==> config.mk <==
export PLATFORM = ihp-sg13g2
export DESIGN_NAME = alu_cmd_sequencer
export DESIGN_NICKNAME = d
export VERILOG_FILES = /design/src/rtl/alu_cmd_sequencer.sv
export SDC_FILE = /design/constraint.sdc
export NUM_CORES = 1
export LEC_CHECK = 0
export BUFFER_PORTS_ARGS = -buffer_cell sg13g2_buf_2
export CORE_MARGIN = 20
export CORE_UTILIZATION = 45
export CTS_CLUSTER_SIZE = 8
export DETAILED_ROUTE_END_ITERATION = 10
export PLACE_DENSITY_LB_ADDON = 0.25
export REMOVE_ABC_BUFFERS = 1
export SYNTH_ARGS = -nofsm -noshare
export SYNTH_HDL_FRONTEND = slang
export SYNTH_SLANG_ARGS = --single-unit
==> constraint.sdc <==
create_clock -name CLK -period 1.85 [get_ports CLK]
set_clock_uncertainty 0.05 [all_clocks]
set_input_delay 0.37 -clock CLK [delete_from_list [all_inputs] [get_ports CLK]]
set_output_delay 0.37 -clock CLK [all_outputs]
set_load 0.005 [all_outputs]
==> src/rtl/alu_cmd_sequencer.sv <==
// Purpose : issues one ALU operation per command and streams its 16-bit result out as two bytes, low byte first.
// Latency : accept -> ALU_EN next cycle; first TX byte 1 cycle after ALU_OUT_VALID; 4-cycle command-to-command minimum.
// Backpres: TX_READY low stalls SEND_LO/SEND_HI indefinitely; CMD_READY stays low until the result is fully sent.
//
// Ports:
//   CLK, RST            clock (rising edge), synchronous active-low reset
//   CMD_VALID/READY     command handshake; CMD_FUN/CMD_A/CMD_B latched on acceptance
//   ALU_EN/FUN/A/B      ALU request, held stable for the whole EXEC phase
//   ALU_OUT(_VALID)     ALU result, sampled only in EXEC
//   TX_DATA/VALID/READY result byte stream towards the TX FIFO
//   BUSY                high whenever the sequencer is not idle
//   ERR                 one-cycle pulse when the ALU fails to answer in time
module alu_cmd_sequencer #(
  parameter int DATA_WIDTH = 8,
  parameter int FUN_WIDTH  = 4,
  parameter int TIMEOUT    = 15   // legal range 2..255
) (
  input  logic                    CLK,
  input  logic                    RST,
  input  logic                    CMD_VALID,
  output logic                    CMD_READY,
  input  logic [FUN_WIDTH-1:0]    CMD_FUN,
  input  logic [DATA_WIDTH-1:0]   CMD_A,
  input  logic [DATA_WIDTH-1:0]   CMD_B,
  output logic                    ALU_EN,
  output logic [FUN_WIDTH-1:0]    ALU_FUN,
  output logic [DATA_WIDTH-1:0]   ALU_A,
  output logic [DATA_WIDTH-1:0]   ALU_B,
  input  logic [2*DATA_WIDTH-1:0] ALU_OUT,
  input  logic                    ALU_OUT_VALID,
  output logic [DATA_WIDTH-1:0]   TX_DATA,
  output logic                    TX_VALID,
  input  logic                    TX_READY,
  output logic                    BUSY,
  output logic                    ERR
);

  typedef enum logic [1:0] {
    IDLE    = 2'd0,
    EXEC    = 2'd1,
    SEND_LO = 2'd2,
    SEND_HI = 2'd3
  } state_t;

  // Counter value seen in the last EXEC cycle that is still allowed to
  // receive a result; TIMEOUT EXEC cycles in total (counts 0..TIMEOUT-1).
  localparam logic [7:0] TMO_LAST = 8'(TIMEOUT - 1);

  state_t                  state;
  logic [7:0]              tmo_cnt;
  // Only the upper byte needs keeping: the low byte goes straight to TX_DATA
  // at capture time.
  logic [DATA_WIDTH-1:0]   res_hi;

  always_ff @(posedge CLK) begin
    if (!RST) begin
      state     <= IDLE;
      tmo_cnt   <= '0;
      res_hi    <= '0;
      CMD_READY <= 1'b1;
      ALU_EN    <= 1'b0;
      ALU_FUN   <= '0;
      ALU_A     <= '0;
      ALU_B     <= '0;
      TX_DATA   <= '0;
      TX_VALID  <= 1'b0;
      BUSY      <= 1'b0;
      ERR       <= 1'b0;
    end else begin
      // ERR is a pulse: it only survives the cycle in which it is set.
      ERR <= 1'b0;

      unique case (state)
        IDLE: begin
          if (CMD_VALID) begin
            ALU_FUN   <= CMD_FUN;
            ALU_A     <= CMD_A;
            ALU_B     <= CMD_B;
            ALU_EN    <= 1'b1;
            tmo_cnt   <= '0;
            CMD_READY <= 1'b0;
            BUSY      <= 1'b1;
            state     <= EXEC;
          end
        end

        EXEC: begin
          // A result in the final allowed cycle takes priority over timeout.
          if (ALU_OUT_VALID) begin
            res_hi   <= ALU_OUT[2*DATA_WIDTH-1:DATA_WIDTH];
            TX_DATA  <= ALU_OUT[DATA_WIDTH-1:0];
            TX_VALID <= 1'b1;
            ALU_EN   <= 1'b0;
            state    <= SEND_LO;
          end else if (tmo_cnt == TMO_LAST) begin
            ALU_EN    <= 1'b0;
            ERR       <= 1'b1;
            CMD_READY <= 1'b1;
            BUSY      <= 1'b0;
            state     <= IDLE;
          end else begin
            tmo_cnt <= tmo_cnt + 8'd1;
          end
        end

        SEND_LO: begin
          if (TX_READY) begin
            TX_DATA <= res_hi;
            state   <= SEND_HI;
          end
        end

        SEND_HI: begin
          if (TX_READY) begin
            TX_VALID  <= 1'b0;
            CMD_READY <= 1'b1;
            BUSY      <= 1'b0;
            state     <= IDLE;
          end
        end

        default: state <= IDLE;
      endcase
    end
  end

endmodule
==> ihp-sg13g2_excerpts/config.mk <==
# Excerpt of ihp-sg13g2/config.mk
# A value set with ?= is a default, which the design's own settings replace.
export DONT_USE_CELLS += \
sg13g2_lgcp_1 \
sg13g2_sighold \
sg13g2_slgcp_1 \
sg13g2_dfrbp_2
export IO_PLACER_V ?= Metal2
export IO_PLACER_H ?= Metal3
export CORE_MARGIN ?= 17.5
export PLACE_DENSITY ?= 0.65
export MIN_ROUTING_LAYER    ?= Metal2
export MAX_ROUTING_LAYER    ?= Metal5
==> ihp-sg13g2_excerpts/tech.lef <==
# Excerpt of ihp-sg13g2/lef/sg13g2_tech.lef
LAYER Metal1
  TYPE ROUTING ;
  DIRECTION HORIZONTAL ;
  PITCH 0.42 ;
  WIDTH 0.16 ;
END Metal1
LAYER Metal2
  TYPE ROUTING ;
  DIRECTION VERTICAL ;
  PITCH 0.48 ;
  WIDTH 0.20 ;
END Metal2
LAYER Metal3
  TYPE ROUTING ;
  DIRECTION HORIZONTAL ;
  PITCH 0.42 ;
  WIDTH 0.20 ;
END Metal3
LAYER Metal4
  TYPE ROUTING ;
  DIRECTION VERTICAL ;
  PITCH 0.48 ;
  WIDTH 0.20 ;
END Metal4
LAYER Metal5
  TYPE ROUTING ;
  DIRECTION HORIZONTAL ;
  PITCH 0.42 ;
  WIDTH 0.20 ;
END Metal5
# Excerpt of ihp-sg13g2/lef/sg13g2_stdcell.lef
SITE CoreSite
  CLASS CORE ;
  SIZE 0.48 BY 3.78 ;
END CoreSite
==> ihp-sg13g2_excerpts/setRC.tcl <==
# Excerpt of ihp-sg13g2/setRC.tcl
# kohm/um and pF/um, for estimates until the routed wires are extracted.
set_layer_rc -layer Metal2 -resistance 2.53519E-03 -capacitance 1.69121E-04
set_layer_rc -layer Metal3 -resistance 1.54329E-03 -capacitance 1.82832E-04
set_layer_rc -layer Metal4 -resistance 6.31424E-04 -capacitance 1.66454E-04
set_layer_rc -layer Metal5 -resistance 6.84051E-04 -capacitance 8.57431E-05
set_wire_rc -signal -resistance 2.07259E-03 -capacitance 1.73072E-04
set_wire_rc -clock -resistance 2.48603E-03 -capacitance 1.44812E-04
==> ihp-sg13g2_excerpts/cells.lib <==
/* Parts of the Liberty data used for synthesis and timing (excerpt, values as in the source). It
   holds, for a selection of cell families, the type with the most total area after synthesis of run
   1. It also covers part of the worst setup path after synthesis of run 1. Some of that path's arcs
   have their delay table, in full. Of an arc's conditions, only those that set its delay on the
   path are kept. Everything else is left out. */
/* ihp-sg13g2/lib/sg13g2_stdcell_typ_1p20V_25C.lib */
library (sg13g2_stdcell_typ_1p20V_25C) {
  delay_model : table_lookup;
  capacitive_load_unit (1,pf);
  leakage_power_unit : "1pW";
  time_unit : "1ns";
  voltage_unit : "1V";
  nom_temperature : 25;
  nom_voltage : 1.2;
  operating_conditions (sg13g2_stdcell_typ_1p20V_25C) {
    process : 1;
    temperature : 25;
    voltage : 1.2;
  }
  lu_table_template (TIMING_DELAY_7x7ds1) {
    variable_1 : input_net_transition;
    variable_2 : total_output_net_capacitance;
  }
  cell (sg13g2_a21oi_1) {
    area : 9.072;
    cell_leakage_power : 114.477;
    pin (Y) {
      direction : "output";
      function : "!((A1*A2)+B1)";
    }
    pin (A1) {
      direction : "input";
      capacitance : 0.00301392;
      rise_capacitance : 0.00298592;
      fall_capacitance : 0.00304192;
    }
    pin (A2) {
      direction : "input";
      capacitance : 0.00304949;
      rise_capacitance : 0.00309582;
      fall_capacitance : 0.00300316;
    }
    pin (B1) {
      direction : "input";
      capacitance : 0.00287829;
      rise_capacitance : 0.0029488;
      fall_capacitance : 0.00280779;
    }
  }
  cell (sg13g2_buf_4) {
    area : 14.5152;
    pin (X) {
      direction : "output";
      function : "A";
      timing () {
        related_pin : "A";
        timing_sense : positive_unate;
        timing_type : combinational;
        cell_fall (TIMING_DELAY_7x7ds1) {
          index_1 ("0.0186, 0.0966, 0.174, 0.3294, 0.6408, 1.263, 2.5074");
          index_2 ("0.001, 0.0936, 0.156, 0.2592, 0.432, 0.72, 1.2");
          values ( \
            "0.0624446, 0.126646, 0.162059, 0.219971, 0.3164, 0.47678, 0.744084", \
            "0.0998451, 0.165055, 0.200625, 0.258456, 0.354944, 0.515315, 0.782426", \
            "0.124525, 0.191821, 0.227359, 0.285247, 0.381483, 0.541902, 0.809068", \
            "0.159644, 0.231784, 0.267445, 0.325087, 0.421314, 0.581694, 0.848629", \
            "0.206049, 0.287523, 0.324136, 0.381138, 0.476863, 0.636349, 0.903047", \
            "0.260422, 0.356317, 0.393672, 0.451581, 0.546171, 0.704788, 0.970741", \
            "0.316414, 0.433542, 0.476436, 0.536923, 0.632485, 0.792146, 1.05667" \
          );
        }
      }
    }
    pin (A) {
      direction : "input";
      capacitance : 0.00370215;
      rise_capacitance : 0.0038592;
      fall_capacitance : 0.00354511;
    }
  }
  cell (sg13g2_dfrbpq_1) {
    area : 48.9888;
    cell_leakage_power : 510.516;
    pin (Q) {
      direction : "output";
      function : "IQ";
    }
    pin (CLK) {
      direction : "input";
      capacitance : 0.00276968;
      rise_capacitance : 0.00296935;
      fall_capacitance : 0.00253673;
    }
    pin (D) {
      direction : "input";
      capacitance : 0.00141962;
      rise_capacitance : 0.00140953;
      fall_capacitance : 0.00142972;
    }
    pin (RESET_B) {
      direction : "input";
      capacitance : 0.00508666;
      rise_capacitance : 0.00509659;
      fall_capacitance : 0.00507838;
    }
    ff (IQ,IQN) {
      clear : "RESET_B'";
      clocked_on : "CLK";
      next_state : "D";
    }
  }
  cell (sg13g2_mux2_1) {
    area : 18.144;
    cell_leakage_power : 246.339;
    pin (X) {
      direction : "output";
      function : "(!S*A0)+(S*A1)";
    }
    pin (A0) {
      direction : "input";
      capacitance : 0.00278055;
      rise_capacitance : 0.00282301;
      fall_capacitance : 0.00273808;
    }
    pin (A1) {
      direction : "input";
      capacitance : 0.00288461;
      rise_capacitance : 0.0029269;
      fall_capacitance : 0.00284232;
    }
    pin (S) {
      direction : "input";
      capacitance : 0.00505031;
      rise_capacitance : 0.00509659;
      fall_capacitance : 0.00500403;
    }
  }
  cell (sg13g2_nand2_1) {
    area : 7.2576;
    cell_leakage_power : 81.2456;
    pin (Y) {
      direction : "output";
      function : "!(A*B)";
    }
    pin (A) {
      direction : "input";
      capacitance : 0.00288593;
      rise_capacitance : 0.00292764;
      fall_capacitance : 0.00284422;
    }
    pin (B) {
      direction : "input";
      capacitance : 0.00297812;
      rise_capacitance : 0.00309603;
      fall_capacitance : 0.0028602;
    }
  }
  cell (sg13g2_o21ai_1) {
    area : 9.072;
    cell_leakage_power : 126.64;
    pin (Y) {
      direction : "output";
      function : "!((A1+A2)*B1)";
      timing () {
        related_pin : "B1";
        timing_sense : negative_unate;
        timing_type : combinational;
        when : "(!A1 * A2)";
        cell_rise (TIMING_DELAY_7x7ds1) {
          index_1 ("0.0186, 0.0966, 0.174, 0.3294, 0.6408, 1.263, 2.5074");
          index_2 ("0.001, 0.0234, 0.039, 0.0648, 0.108, 0.18, 0.3");
          values ( \
            "0.0262113, 0.103863, 0.156151, 0.242507, 0.386914, 0.627693, 1.0289", \
            "0.049992, 0.147256, 0.200681, 0.287231, 0.43188, 0.672791, 1.0747", \
            "0.0625123, 0.18345, 0.241251, 0.329751, 0.474512, 0.715363, 1.11694", \
            "0.0802571, 0.241576, 0.311932, 0.411152, 0.56194, 0.803997, 1.20556", \
            "0.103777, 0.328262, 0.421662, 0.547293, 0.722422, 0.979961, 1.38616", \
            "0.13537, 0.446501, 0.576663, 0.744918, 0.972709, 1.28196, 1.72688", \
            "0.176977, 0.604649, 0.788552, 1.02673, 1.33513, 1.7471, 2.29607" \
          );
        }
      }
    }
    pin (A1) {
      direction : "input";
      capacitance : 0.00337155;
      rise_capacitance : 0.00346418;
      fall_capacitance : 0.00327892;
    }
    pin (A2) {
      direction : "input";
      capacitance : 0.0033406;
      rise_capacitance : 0.00352754;
      fall_capacitance : 0.00315366;
    }
    pin (B1) {
      direction : "input";
      capacitance : 0.00320963;
      rise_capacitance : 0.00329962;
      fall_capacitance : 0.00311964;
    }
  }
}
# After elaboration in Yosys (flattened, before gate mapping)
# Cells that the tools add are included.
# totals
ff_bits	51
inputBits	41
output_inout_bits	33
wordCells	69
# classes
n_addsub	1
eq_ne	12
muxes	28
bitwise	2
reduce_logical	14
# op_table
op	count
8-bit two-way mux	5
8-bit case mux with 2 select lines	2
2-bit != test, second input constant	7
1-bit two-way mux	11
2-bit two-way mux	5
3-bit AND reduction	3
8-bit by 1-bit adder with 8-bit output, second input constant	1
8-bit by 4-bit equality test with 1-bit output, second input constant	1
2-bit case mux with 4 select lines	1
4-bit AND reduction	2
1-bit case mux with 3 select lines	2
2-bit nonzero test	3
5-bit AND reduction	1
2-bit equality test, second input constant	2
1-bit case mux with 2 select lines	2
2-bit AND reduction	2
3-bit != test, second input constant	1
3-bit nonzero test	1
3-bit OR reduction	1
2-bit by 1-bit equality test with 1-bit output, second input constant	1
2-bit zero test	1
1-bit NOT	2

# Logic depth before layout (Yosys ltp)
# Gate-level depths: netlist of run 1.
# depth
word_depth	4
mapped_depth	6
depth_no_buf	4

# Worst setup path before layout of run 1
# OpenSTA, ideal clock, no wires.
# synth_timing
path_type	input to register
from	input ALU_OUT_VALID
to	register TX_DATA[2]
setup_ns	0.128
arrival_ns	0.950
t_required_ns	1.672
slack_ns	0.721
path_stages	6
n_path_buf	2
path_cell_list	nand3b_1 > buf_4 > o21ai_1 > buf_8 > nor2b_2 > nor3_2
# synth_between
elab_chain_cells	2
# synth_lines
element	line	text
from (decl)	30	input logic ALU_OUT_VALID,
2-bit != test (no source line)	--	
3-bit AND reduction (no source line)	--	
to (signal assigned)	91	TX_DATA <= ALU_OUT[DATA_WIDTH-1:0];
to (signal assigned)	108	TX_DATA <= res_hi;
to (decl)	31	output logic [DATA_WIDTH-1:0] TX_DATA,
# No other way between the ends.
# A chain may end at the register's enable or synchronous reset.

# Worst setup path in the final report of run 1
# layout_timing
from	register state[0]
to	register tmo_cnt[3]
# layout_between
elab_chain_cells	3
elab_cells_between_ends	8
classes_between	4 x eq/ne; 1 x mux; 3 x reduce/logical
# layout_lines
element	line	text
from (decl)	49	state_t state;
from (signal assigned)	57	state <= IDLE;
from (signal assigned)	83	state <= EXEC;
from (signal assigned)	94	state <= SEND_LO;
2-bit by 1-bit equality test with 1-bit output / 2-bit zero test (equally long branches)	73	unique case (state)
2-bit != test (no source line) / 2-bit nonzero test (equally long branches)	--	
4-bit AND reduction (no source line)	--	
to (signal assigned)	102	tmo_cnt <= tmo_cnt + 8'd1;
to (decl)	50	logic [7:0] tmo_cnt;
# Parallel ways exist; a longest one is shown, timed or not.

# Cells and area after synthesis of run 1, for the excerpt's cell types
# synth_cell_usage
cell_type	count	area_um2
dfrbpq_1	51	2498.4
a21oi_1	32	290.3
o21ai_1	31	281.2
mux2_1	14	254.0
nand2_1	26	188.7
buf_4	1	14.5
types not in the excerpt (24)	94	968.9
total	249	4496.1

# Cell delays on the worst setup path before layout of run 1
# OpenSTA, ideal clock, no wires.
# synth_path_start
path_type	input to register
input_arrival_ns	0.3700
# synth_arcs
cell_type	pins	edges	input_slew_ns	fanout	load_pF	arc_delay_ns
nand3b_1	B -> Y	rise -> fall	0.0000	1	0.0036	0.0656
buf_4	A -> X	fall -> fall	0.0611	10	0.0462	0.1144
o21ai_1	B1 -> Y	fall -> rise	0.0502	7	0.0225	0.1180
buf_8	A -> X	rise -> rise	0.2535	10	0.0322	0.1496
nor2b_2	B_N -> Y	rise -> rise	0.0399	1	0.0057	0.1030
nor3_2	C -> Y	rise -> fall	0.0456	1	0.0014	0.0299
# synth_path_end
arrival_ns	0.9504
t_required_ns	1.6716
slack_ns	0.7212

==> results of run 1 <==
-- power groups by stage --
stage | Combinational, uW | Clock (uW) | Sequential, uW
5_1_grt | 304 | 479 | 1610
6_report | 271 | 426 | 1610
4_1_cts | 275 | 444 | 1610
2_1_floorplan | 142 | 0 | 1630
3_3_place_gp | 270 | 0 | 1630
3_5_place_dp | 273 | 0 | 1630
-- metrics by stage --
step | power (uW) | util (%) | std cells
final | 2300 | 60.4 | 390
after CTS | 2330 | 60.4 | 390
after floorplan | 1770 | - | 283
after detailed placement | 1900 | 58.7 | 376
after global routing | 2390 | 60.4 | 390
after global placement | 1900 | 58.7 | 376
-- critical path: stages (launching register included) --
cell	delay, ps
dfrbpq_1	240
buf_2	140
nor2b_1	90
o21ai_1	300
buf_1	240
or3_1	120
a21oi_1	50
-- flip-flops by register name (all words and copies together), names as in the netlist --
| signal | cells |
|---|---|
| ALU_FUN | 4 |
| res_hi | 8 |
| tmo_cnt | 8 |
| CMD_READY | 1 |
| TX_VALID | 1 |
| ALU_A | 8 |
| ALU_B | 8 |
| BUSY | 1 |
| state | 2 |
| ALU_EN | 1 |
| TX_DATA | 8 |
| ERR | 1 |
-- path summary, 6_finish.rpt --
path,startpoint,cells after the start,end
max reg2reg,state[0]$_SDFFE_PN0P_,6,tmo_cnt[3]$_SDFFE_PN0P_
max,state[0]$_SDFFE_PN0P_,6,tmo_cnt[3]$_SDFFE_PN0P_
min reg2reg,ALU_FUN[0]$_SDFFE_PN0P_,2,ALU_FUN[0]$_SDFFE_PN0P_
min,CMD_FUN[0],3,ALU_FUN[0]$_SDFFE_PN0P_
-- cells by family after synthesis --
group / after synthesis
buffers and inverters: 20
other: 1
AO/OA/AOI/OAI: 65
XOR/XNOR: 1
multiplexers: 16
flip-flops: 51
AND/OR/NAND/NOR: 95
-- layout make-up --
cell class / instances / share of cell area, %
clock buffers: 9 / 2.30
clock inverters: 5 / 0.480
inverters: 4 / 0.384
multi-input cells: 177 / 31.9
flip-flops and latches: 51 / 44.1
tie cells: 51 / 6.53
repair buffers: 93 / 14.3
-- routing by layer --
metal | vias up | global-route usage (%) | share of wire (%)
Metal3 | 17 | 9.80 | 45
Metal4 | 0 | 0 | 0.98
Metal1 | 1125 | - | -
Metal5 | - | 0 | 0
Metal2 | 881 | 15.8 | 54
-- cells in the final DEF (no fill, tap or decap), drive strengths merged --
cell	n
nor3	10
nand2b	6
nand3	5
nor4	1
nand4	1
buf	102
a221oi	2
nand2	27
dfrbpq	51
tiehi	51
or3	6
a21oi	32
and3	1
inv	9
nand3b	2
mux2	16
o21ai	31
xnor2	1
and2	9
nor2	15
nor2b	12
==> flow_metrics.env, run 1 <==
export IMPL_status="complete, no violations"
export IMPL_synth_seq_cells=51
export IMPL_globalplace_congestion=0.518
export IMPL_cts_sinks=51
export IMPL_ir_drop_v=0.00576
export IMPL_wl_metal2_mm=4.62
export IMPL_wl_mm=8.54
export IMPL_overflow=0
export IMPL_drc=0
export IMPL_crit_type="reg2reg"
export IMPL_ys_seq_area_share_pct=55.6
export IMPL_p_int_uw=1900
export IMPL_setup_viol=0
export IMPL_chipWidth_um=140
export IMPL_grt_pass1_wl_mm=13.6
export IMPL_ant_nets=0
export IMPL_avgRoutedWirePerCell_um=21.9
export IMPL_sw_frac_of_total_pct=17.6
export IMPL_seqCellArea_sq_um=2500
export IMPL_die_area_sq_um=19600
export IMPL_coreArea_sq_um=9390
export IMPL_wl_metal3_mm=3.84
export IMPL_boundaryPins=74
export IMPL_layout_drive_gt1_share_pct=25.4
export IMPL_holdCritPathClass="in2reg"
export IMPL_synth_cell_types=30
export IMPL_start_kind="flip-flop"
export IMPL_syn_area_per_cell_sq_um=18.1
export IMPL_hold_violations=0
export IMPL_antenna_found_initial=0
export IMPL_period_share_pct=73.7
export IMPL_cts_setup_buffers=0
export IMPL_place_detailed_hpwl_mm=6.89
export IMPL_whs_ps=256
export IMPL_grt_pass1_vias=2191
export IMPL_drt_iter0_drc=116
export IMPL_period_minus_slack_ps=1360
export IMPL_synth_compound_area_share_pct=13.4
export IMPL_relSlewSlack_pct=85.6
export IMPL_p_clk_share_pct=18.5
export IMPL_tightestPinTransition_ps=362
export IMPL_grt_max_degree=9
export IMPL_final_area_sq_um=5670
export IMPL_synth_common_cells="dfrbpq_1 (51), a21oi_1 (32), o21ai_1 (31)"
export IMPL_start_util_pct=47.9
export IMPL_synth_mux_area_share_pct=6.54
export IMPL_metal4WireLength_um=84
export IMPL_insertion_delay_ps=230
export IMPL_drtPass1Iterations=4
export IMPL_yosys_top_cells_area="dfrbpq_1 (56%), a21oi_1 (6.5%), o21ai_1 (6.3%)"
export IMPL_crit_required_ps=1900
export IMPL_place_worst_setup_slack_ps=455
export IMPL_cts_buffer_depth=2
export IMPL_synthFlopType="dfrbpq_1"
export IMPL_cts_max_level=3
export IMPL_clk_pin_slew_ps=50
export IMPL_drv_fanout=0
export IMPL_taps=0
export IMPL_worstPathArrival_ps=1410
export IMPL_cp_max_fo=8
export IMPL_rsz0062_at_grt="no"
export IMPL_rows=25
export IMPL_cts_resized_gates=0
export IMPL_leakage_uw=0.254
export IMPL_multi_input_area_sq_um=1810
export IMPL_seqPwrFrac_pct=69.7
export IMPL_synthToLayoutAreaGrowth_pct=26.1
export IMPL_grtUsageTotal_pct=6.21
export IMPL_fmax_ghz=0.734
export IMPL_synth_comb_area_leader="simple AND/OR/NAND/NOR gates"
export IMPL_port_buffers=73
export IMPL_fin_ws_ps=487
export IMPL_p_per_area_nw_per_um2=407
export IMPL_syn_cell_area_sq_um=4500
export IMPL_cts_buffers_inserted=9
export IMPL_num_antenna_cells=0
export IMPL_tns_ps=0
export IMPL_slew_viol_final=0
export IMPL_synth_simple_gate_area_share_pct=20.0
export IMPL_synth_largest_area_cell="dfrbpq_1"
export IMPL_finalNetCount=428
export IMPL_r2r_setup_slack_ps=490
export IMPL_synth_most_common_cell="dfrbpq_1"
export IMPL_cts_tree="done"
export IMPL_cap_violations=0
export IMPL_cts_root_buf="buf_4"
export IMPL_postCtsHoldBufs=0
export IMPL_place_area_sq_um=5510
export IMPL_die_h_um=140
export IMPL_pwr_share_comb_pct=11.8
export IMPL_num_vias=2023
export IMPL_netlist_instances=249
export IMPL_power_switching_uw=406
export IMPL_vias_per_cell=5.19
export IMPL_yosysWarnings=1
export IMPL_nFillCells=530
export IMPL_end_kind="flip-flop"
export IMPL_synth_top_area_share_pct=55.6
export IMPL_synth_xor_area_share_pct=0.323
(Power assumes the default switching activity.)
==> run 2, diff against run 1 <==
--- a/config.mk
+++ b/config.mk
@@ -5,6 +5,7 @@
 export SDC_FILE = /design/constraint.sdc
 export NUM_CORES = 1
 export LEC_CHECK = 0
+export ABC_AREA = 1
 export BUFFER_PORTS_ARGS = -buffer_cell sg13g2_buf_2
 export CORE_MARGIN = 20
 export CORE_UTILIZATION = 45
==> constraint.sdc (replaced) <==
create_clock -name CLK -period 1.4 [get_ports CLK]
set_clock_uncertainty 0.05 [all_clocks]
set_input_delay 0.28 -clock CLK [delete_from_list [all_inputs] [get_ports CLK]]
set_output_delay 0.28 -clock CLK [all_outputs]
set_load 0.005 [all_outputs]
==> flow_metrics.env, run 2 <==
export IMPL_cts_max_level=3
export IMPL_boundaryPins=74
export IMPL_wl_metal3_mm=4.02
export IMPL_drt_iter0_drc=70
export IMPL_synth_seq_cells=51
export IMPL_tightestPinTransition_ps=258
export IMPL_cp_max_fo=8
export IMPL_metal4WireLength_um=129
export IMPL_drv_fanout=0
export IMPL_mostFrequentLayoutCells="buf_2 (75), dfrbpq_1 (51), tiehi (51), inv_1 (51), a21oi_1 (51)"
export IMPL_post_route_util_pct=60.3
export IMPL_cts_sinks=51
export IMPL_worstHoldStart="ALU_OUT_VALID"
export IMPL_cts_tree="done"
export IMPL_ir_drop_v=0.00809
export IMPL_dpl_cell_count=411
export IMPL_crit_type="reg2reg"
export IMPL_rsz0062_at_grt="no"
export IMPL_synth_largest_area_cell="dfrbpq_1"
export IMPL_yosys_top_cells_area="dfrbpq_1 (58%), a21oi_1 (11%), o21ai_1 (8.8%)"
export IMPL_coreArea_sq_um=9210
export IMPL_port_buffers=73
export IMPL_ys_seq_area_share_pct=57.8
export IMPL_syn_area_per_cell_sq_um=15.5
export IMPL_num_antenna_cells=0
export IMPL_fmax_ghz=0.817
export IMPL_synth_common_cells="a21oi_1 (51), dfrbpq_1 (51), inv_1 (46)"
export IMPL_wl_mm=8.22
export IMPL_r2r_setup_slack_ps=180
export IMPL_final_common_cell="buf_2"
export IMPL_synthFlopType="dfrbpq_1"
export IMPL_vias_per_cell=4.93
export IMPL_period_minus_slack_ps=1220
export IMPL_ant_nets=0
export IMPL_r2r_end="ALU_A[6]$_SDFFE_PN0P_"
export IMPL_cts_buffer_depth=2
export IMPL_globalplace_congestion=0.562
export IMPL_cts_resized_gates=0
export IMPL_start_kind="flip-flop"
export IMPL_postCtsHoldBufs=0
export IMPL_reg2regPathDepth=6
export IMPL_end_kind="flip-flop"
export IMPL_place_detailed_hpwl_mm=6.79
export IMPL_holdPathStages=2
export IMPL_yosysWarnings=1
export IMPL_holdCritPathClass="in2reg"
export IMPL_worstHoldEndpoint="ERR$_SDFF_PP0_"
export IMPL_hold_violations=0
export IMPL_synth_top_area_share_pct=57.8
export IMPL_synthToLayoutAreaGrowth_pct=28.6
export IMPL_grtUsageTotal_pct=6.14
export IMPL_highest_layer="Metal5"
export IMPL_syn_cell_area_sq_um=4320
export IMPL_antenna_found_initial=0
export IMPL_period_share_pct=87.5
export IMPL_cts_setup_buffers=0
export IMPL_slew_viol_final=0
export IMPL_grt_pass1_vias=2224
export IMPL_finalNetCount=463
export IMPL_cts_buffers_inserted=9
export IMPL_relSlewSlack_pct=89.7
export IMPL_whs_ps=123
export IMPL_layout_drive_gt1_share_pct=21.4
export IMPL_netlist_instances=279
export IMPL_wl_metal2_mm=4.07
export IMPL_grt_max_degree=9
export IMPL_clk_pin_slew_ps=50
export IMPL_multi_input_area_sq_um=1440
export IMPL_num_vias=2094
export IMPL_status="complete, no violations"
export IMPL_seqCellArea_sq_um=2500
export IMPL_worstPathArrival_ps=1280
export IMPL_insertion_delay_ps=230
export IMPL_drtPass1Iterations=4
export IMPL_cts_root_buf="buf_4"
export IMPL_nFillCells=538
export IMPL_p_per_area_nw_per_um2=586
export IMPL_leakage_uw=0.246
export IMPL_crit_required_ps=1460
export IMPL_setup_viol=0
export IMPL_avgRoutedWirePerCell_um=19.4
export IMPL_drc=0
export IMPL_cap_violations=0
export IMPL_start_util_pct=46.9
export IMPL_reg2reg_from="state[0]$_SDFFE_PN0P_"
export IMPL_chipWidth_um=138
export IMPL_overflow=0
export IMPL_grt_pass1_wl_mm=13.2
export IMPL_taps=0
export IMPL_die_h_um=138
export IMPL_synth_cell_types=20
export IMPL_die_area_sq_um=19000
export IMPL_rows=25
export IMPL_stdcell_count=425
[run 2: how the worst max path moves through the flow]
stage	start	to	slack (ps)	depth (start not counted)
4_1_cts	state[0]$_SDFFE_PN0P_	ALU_A[6]$_SDFFE_PN0P_	170	6
5_1_grt	state[0]$_SDFFE_PN0P_	ALU_A[6]$_SDFFE_PN0P_	50	6
3_3_place_gp	state[0]$_SDFFE_PN0P_	ALU_FUN[3]$_SDFFE_PN0P_	220	6
3_5_place_dp	ALU_OUT_VALID	TX_DATA[0]$_SDFFE_PN0P_	180	8
2_1_floorplan	state[0]$_SDFFE_PN0P_	tmo_cnt[2]$_SDFFE_PN0P_	-60	6
6_report	state[0]$_SDFFE_PN0P_	ALU_A[6]$_SDFFE_PN0P_	180	6
[run 2: cell families after synthesis]
kind of cell	count (synthesis)	share of synthesized area [%]
AO/OA/AOI/OAI	94	19.8
other	1	0.168
AND/OR/NAND/NOR	72	13.4
buffers and inverters	61	8.78
flip-flops	51	57.8
[run 2: per-stage QoR]
stage	setup slack, ps	total power (uW)	area, sq um	setup TNS [ps]
final	176	3260	5560	0
after global routing	54.7	3410	5560	0
after CTS	168	3290	5560	0
after detailed placement	182	2730	5400	0
after global placement	223	2720	5400	0
after floorplan	-63.9	2490	4590	-228
[run 2: cell type report]
cell class / count / area share [%]
clock buffer: 9 / 2.35
clock inverter: 5 / 0.490
inverter: 50 / 5.09
multi-input combinational: 166 / 25.8
sequential: 51 / 45.0
tie: 51 / 6.66
timing repair buffer: 93 / 14.6
[run 2: routing by layer]
metal / GRT usage [%] / vias to the layer above
Metal1: - / 1183
Metal2: 14.1 / 892
Metal3: 10.5 / 17
Metal4: 0.317 / 2
Metal5: 0 / -
[run 2: critical path, cell delays in order, from the launching register on]
cell	delay (ps)
dfrbpq_1	260
nor2_1	110
nand2_1	190
buf_2	170
buf_1	150
buf_1	110
a21oi_1	70
[run 2: report_power, final]
group	internal (uW)	switching (uW)	total [uW]
clock network	248	308	556
logic	197	266	462
registers	2180	58.0	2240
==> run 3, diff against run 2 <==
--- a/config.mk
+++ b/config.mk
@@ -11,7 +11,7 @@
 export CORE_UTILIZATION = 45
 export CTS_CLUSTER_SIZE = 8
 export DETAILED_ROUTE_END_ITERATION = 10
-export PLACE_DENSITY_LB_ADDON = 0.25
+export PLACE_DENSITY_LB_ADDON = 0.08
 export REMOVE_ABC_BUFFERS = 1
 export SYNTH_ARGS = -nofsm -noshare
 export SYNTH_HDL_FRONTEND = slang
==> flow_metrics.env, run 3 (synthesized netlist as in run 2, its figures left out) <==
export IMPL_status="complete, no violations"
export IMPL_start_kind="flip-flop"
export IMPL_place_detailed_hpwl_mm=6.75
export IMPL_final_area_sq_um=5600
export IMPL_worst_path_dominant_cell_family="compound AO/OA/AOI/OAI gates"
export IMPL_fin_ws_ps=161
export IMPL_setup_viol=0
export IMPL_ir_drop_v=0.00436
export IMPL_layout_drive_gt1_share_pct=22.4
export IMPL_boundaryPins=74
export IMPL_crit_required_ps=1460
export IMPL_cp_common_cell="o21ai_1"
export IMPL_start_util_pct=46.9
export IMPL_cp_max_fo=8
export IMPL_p_per_area_nw_per_um2=584
export IMPL_vias_per_cell=4.87
export IMPL_globalplace_congestion=0.553
export IMPL_antenna_found_initial=0
export IMPL_fmax_ghz=0.807
export IMPL_postCtsHoldBufs=0
export IMPL_taps=0
export IMPL_whs_ps=133
export IMPL_reg2regPathDepth=7
export IMPL_ant_nets=0
export IMPL_holdPathStages=2
export IMPL_mostFrequentLayoutCells="buf_2 (74), dfrbpq_1 (51), tiehi (51), inv_1 (51), a21oi_1 (51)"
export IMPL_slew_viol_final=0
export IMPL_drt_iter0_drc=66
export IMPL_tightestPinTransition_ps=312
export IMPL_hold_violations=0
export IMPL_leakage_uw=0.244
export IMPL_period_share_pct=88.5
export IMPL_cts_resized_gates=0
export IMPL_cp_slowest_cell="o21ai_1"
export IMPL_cts_buffer_depth=2
export IMPL_clk_pin_slew_ps=50
export IMPL_drc=0
export IMPL_cts_max_level=3
export IMPL_cts_sinks=51
export IMPL_final_common_cell="buf_2"
export IMPL_place_area_sq_um=5440
export IMPL_die_h_um=138
export IMPL_insertion_delay_ps=230
export IMPL_rsz0062_at_grt="no"
export IMPL_period_minus_slack_ps=1240
export IMPL_num_vias=2069
export IMPL_wl_metal3_mm=3.59
export IMPL_chipWidth_um=138
export IMPL_avgRoutedWirePerCell_um=19.3
export IMPL_wl_mm=8.19
export IMPL_overflow=0
export IMPL_stdcell_count=425
export IMPL_holdCritPathClass="in2reg"
export IMPL_dpl_cell_count=411
export IMPL_port_buffers=73
export IMPL_end_kind="flip-flop"
export IMPL_coreArea_sq_um=9210
export IMPL_grtUsageTotal_pct=6.08
export IMPL_drtPass1Iterations=4
export IMPL_cts_setup_buffers=0
export IMPL_wl_metal2_mm=4.53
export IMPL_cts_tree="done"
export IMPL_critPathBufInv=3
export IMPL_metal4WireLength_um=74
export IMPL_cp_num_cells=7
export IMPL_critPathMaxStageDelay_ps=270
export IMPL_tns_ps=0
export IMPL_finalNetCount=463
export IMPL_nFillCells=544
export IMPL_grt_pass1_wl_mm=12.9
export IMPL_crit_type="reg2reg"
export IMPL_worstPathArrival_ps=1300
export IMPL_cp_cell_sequence="inv_4 > nor2_2 > inv_2 > o21ai_1 > buf_1 > o21ai_1 > a21oi_1"
export IMPL_cts_buffers_inserted=9
export IMPL_relSlewSlack_pct=87.5
export IMPL_synthToLayoutAreaGrowth_pct=29.6
export IMPL_grt_max_degree=9
export IMPL_grt_pass1_vias=2117
export IMPL_rows=25
export IMPL_drv_fanout=0
export IMPL_cap_violations=0
export IMPL_die_area_sq_um=19000
export IMPL_cts_root_buf="buf_4"
export IMPL_num_antenna_cells=0
export IMPL_place_worst_setup_slack_ps=176
run 3: layer usage:
metal	global-route usage, %	part of all wire, %	vias up
Metal1	-	-	1181
Metal2	15.9	55	880
Metal3	9.23	44	8
Metal4	0	0.90	0
Metal5	0	0	-
run 3: worst reg2reg max path, delay by kind of cell, from the launching register on:
family | cells | stage delay [ps]
buffers and inverters | 3 | 330
AOI/OAI and AO/OA | 3 | 410
DFF | 1 | 250
and+or+nand+nor | 1 | 60
run 3: layout make-up:
cell class	count	area, sq um	share of cell area (%)
clock inverter	5	27.2	0.486
clock buffer	9	131	2.33
multi-input combinational	166	1440	25.6
sequential	51	2500	44.6
inverter	50	283	5.06
tie	51	370	6.61
timing repair buffer	93	855	15.3
run 3: metrics by stage:
step	total power [uW]	util, %
finish	3270	60.8
global route	3420	60.8
CTS	3310	60.8
detailed placement	2750	59.1
global placement	2730	59.1
floorplan	2490	-
run 3: report_power, final:
group / total, uW / internal, uW / switching, uW
Sequential: 2240 / 2180 / 58.1
Clock: 559 / 248 / 311
Combinational: 475 / 207 / 268
Total: 3270 / 2640 / 637
run 3: final timing paths:
check / from / endpoint / slack, ps
worst max-delay path: state[1]$_SDFFE_PN0P_ / TX_DATA[2]$_SDFFE_PN0P_ / 160
worst min-delay path: ALU_OUT_VALID / ERR$_SDFF_PP0_ / 130
worst max register to register: state[1]$_SDFFE_PN0P_ / TX_DATA[2]$_SDFFE_PN0P_ / 160
worst min register to register: ALU_B[6]$_SDFFE_PN0P_ / ALU_B[6]$_SDFFE_PN0P_ / 240
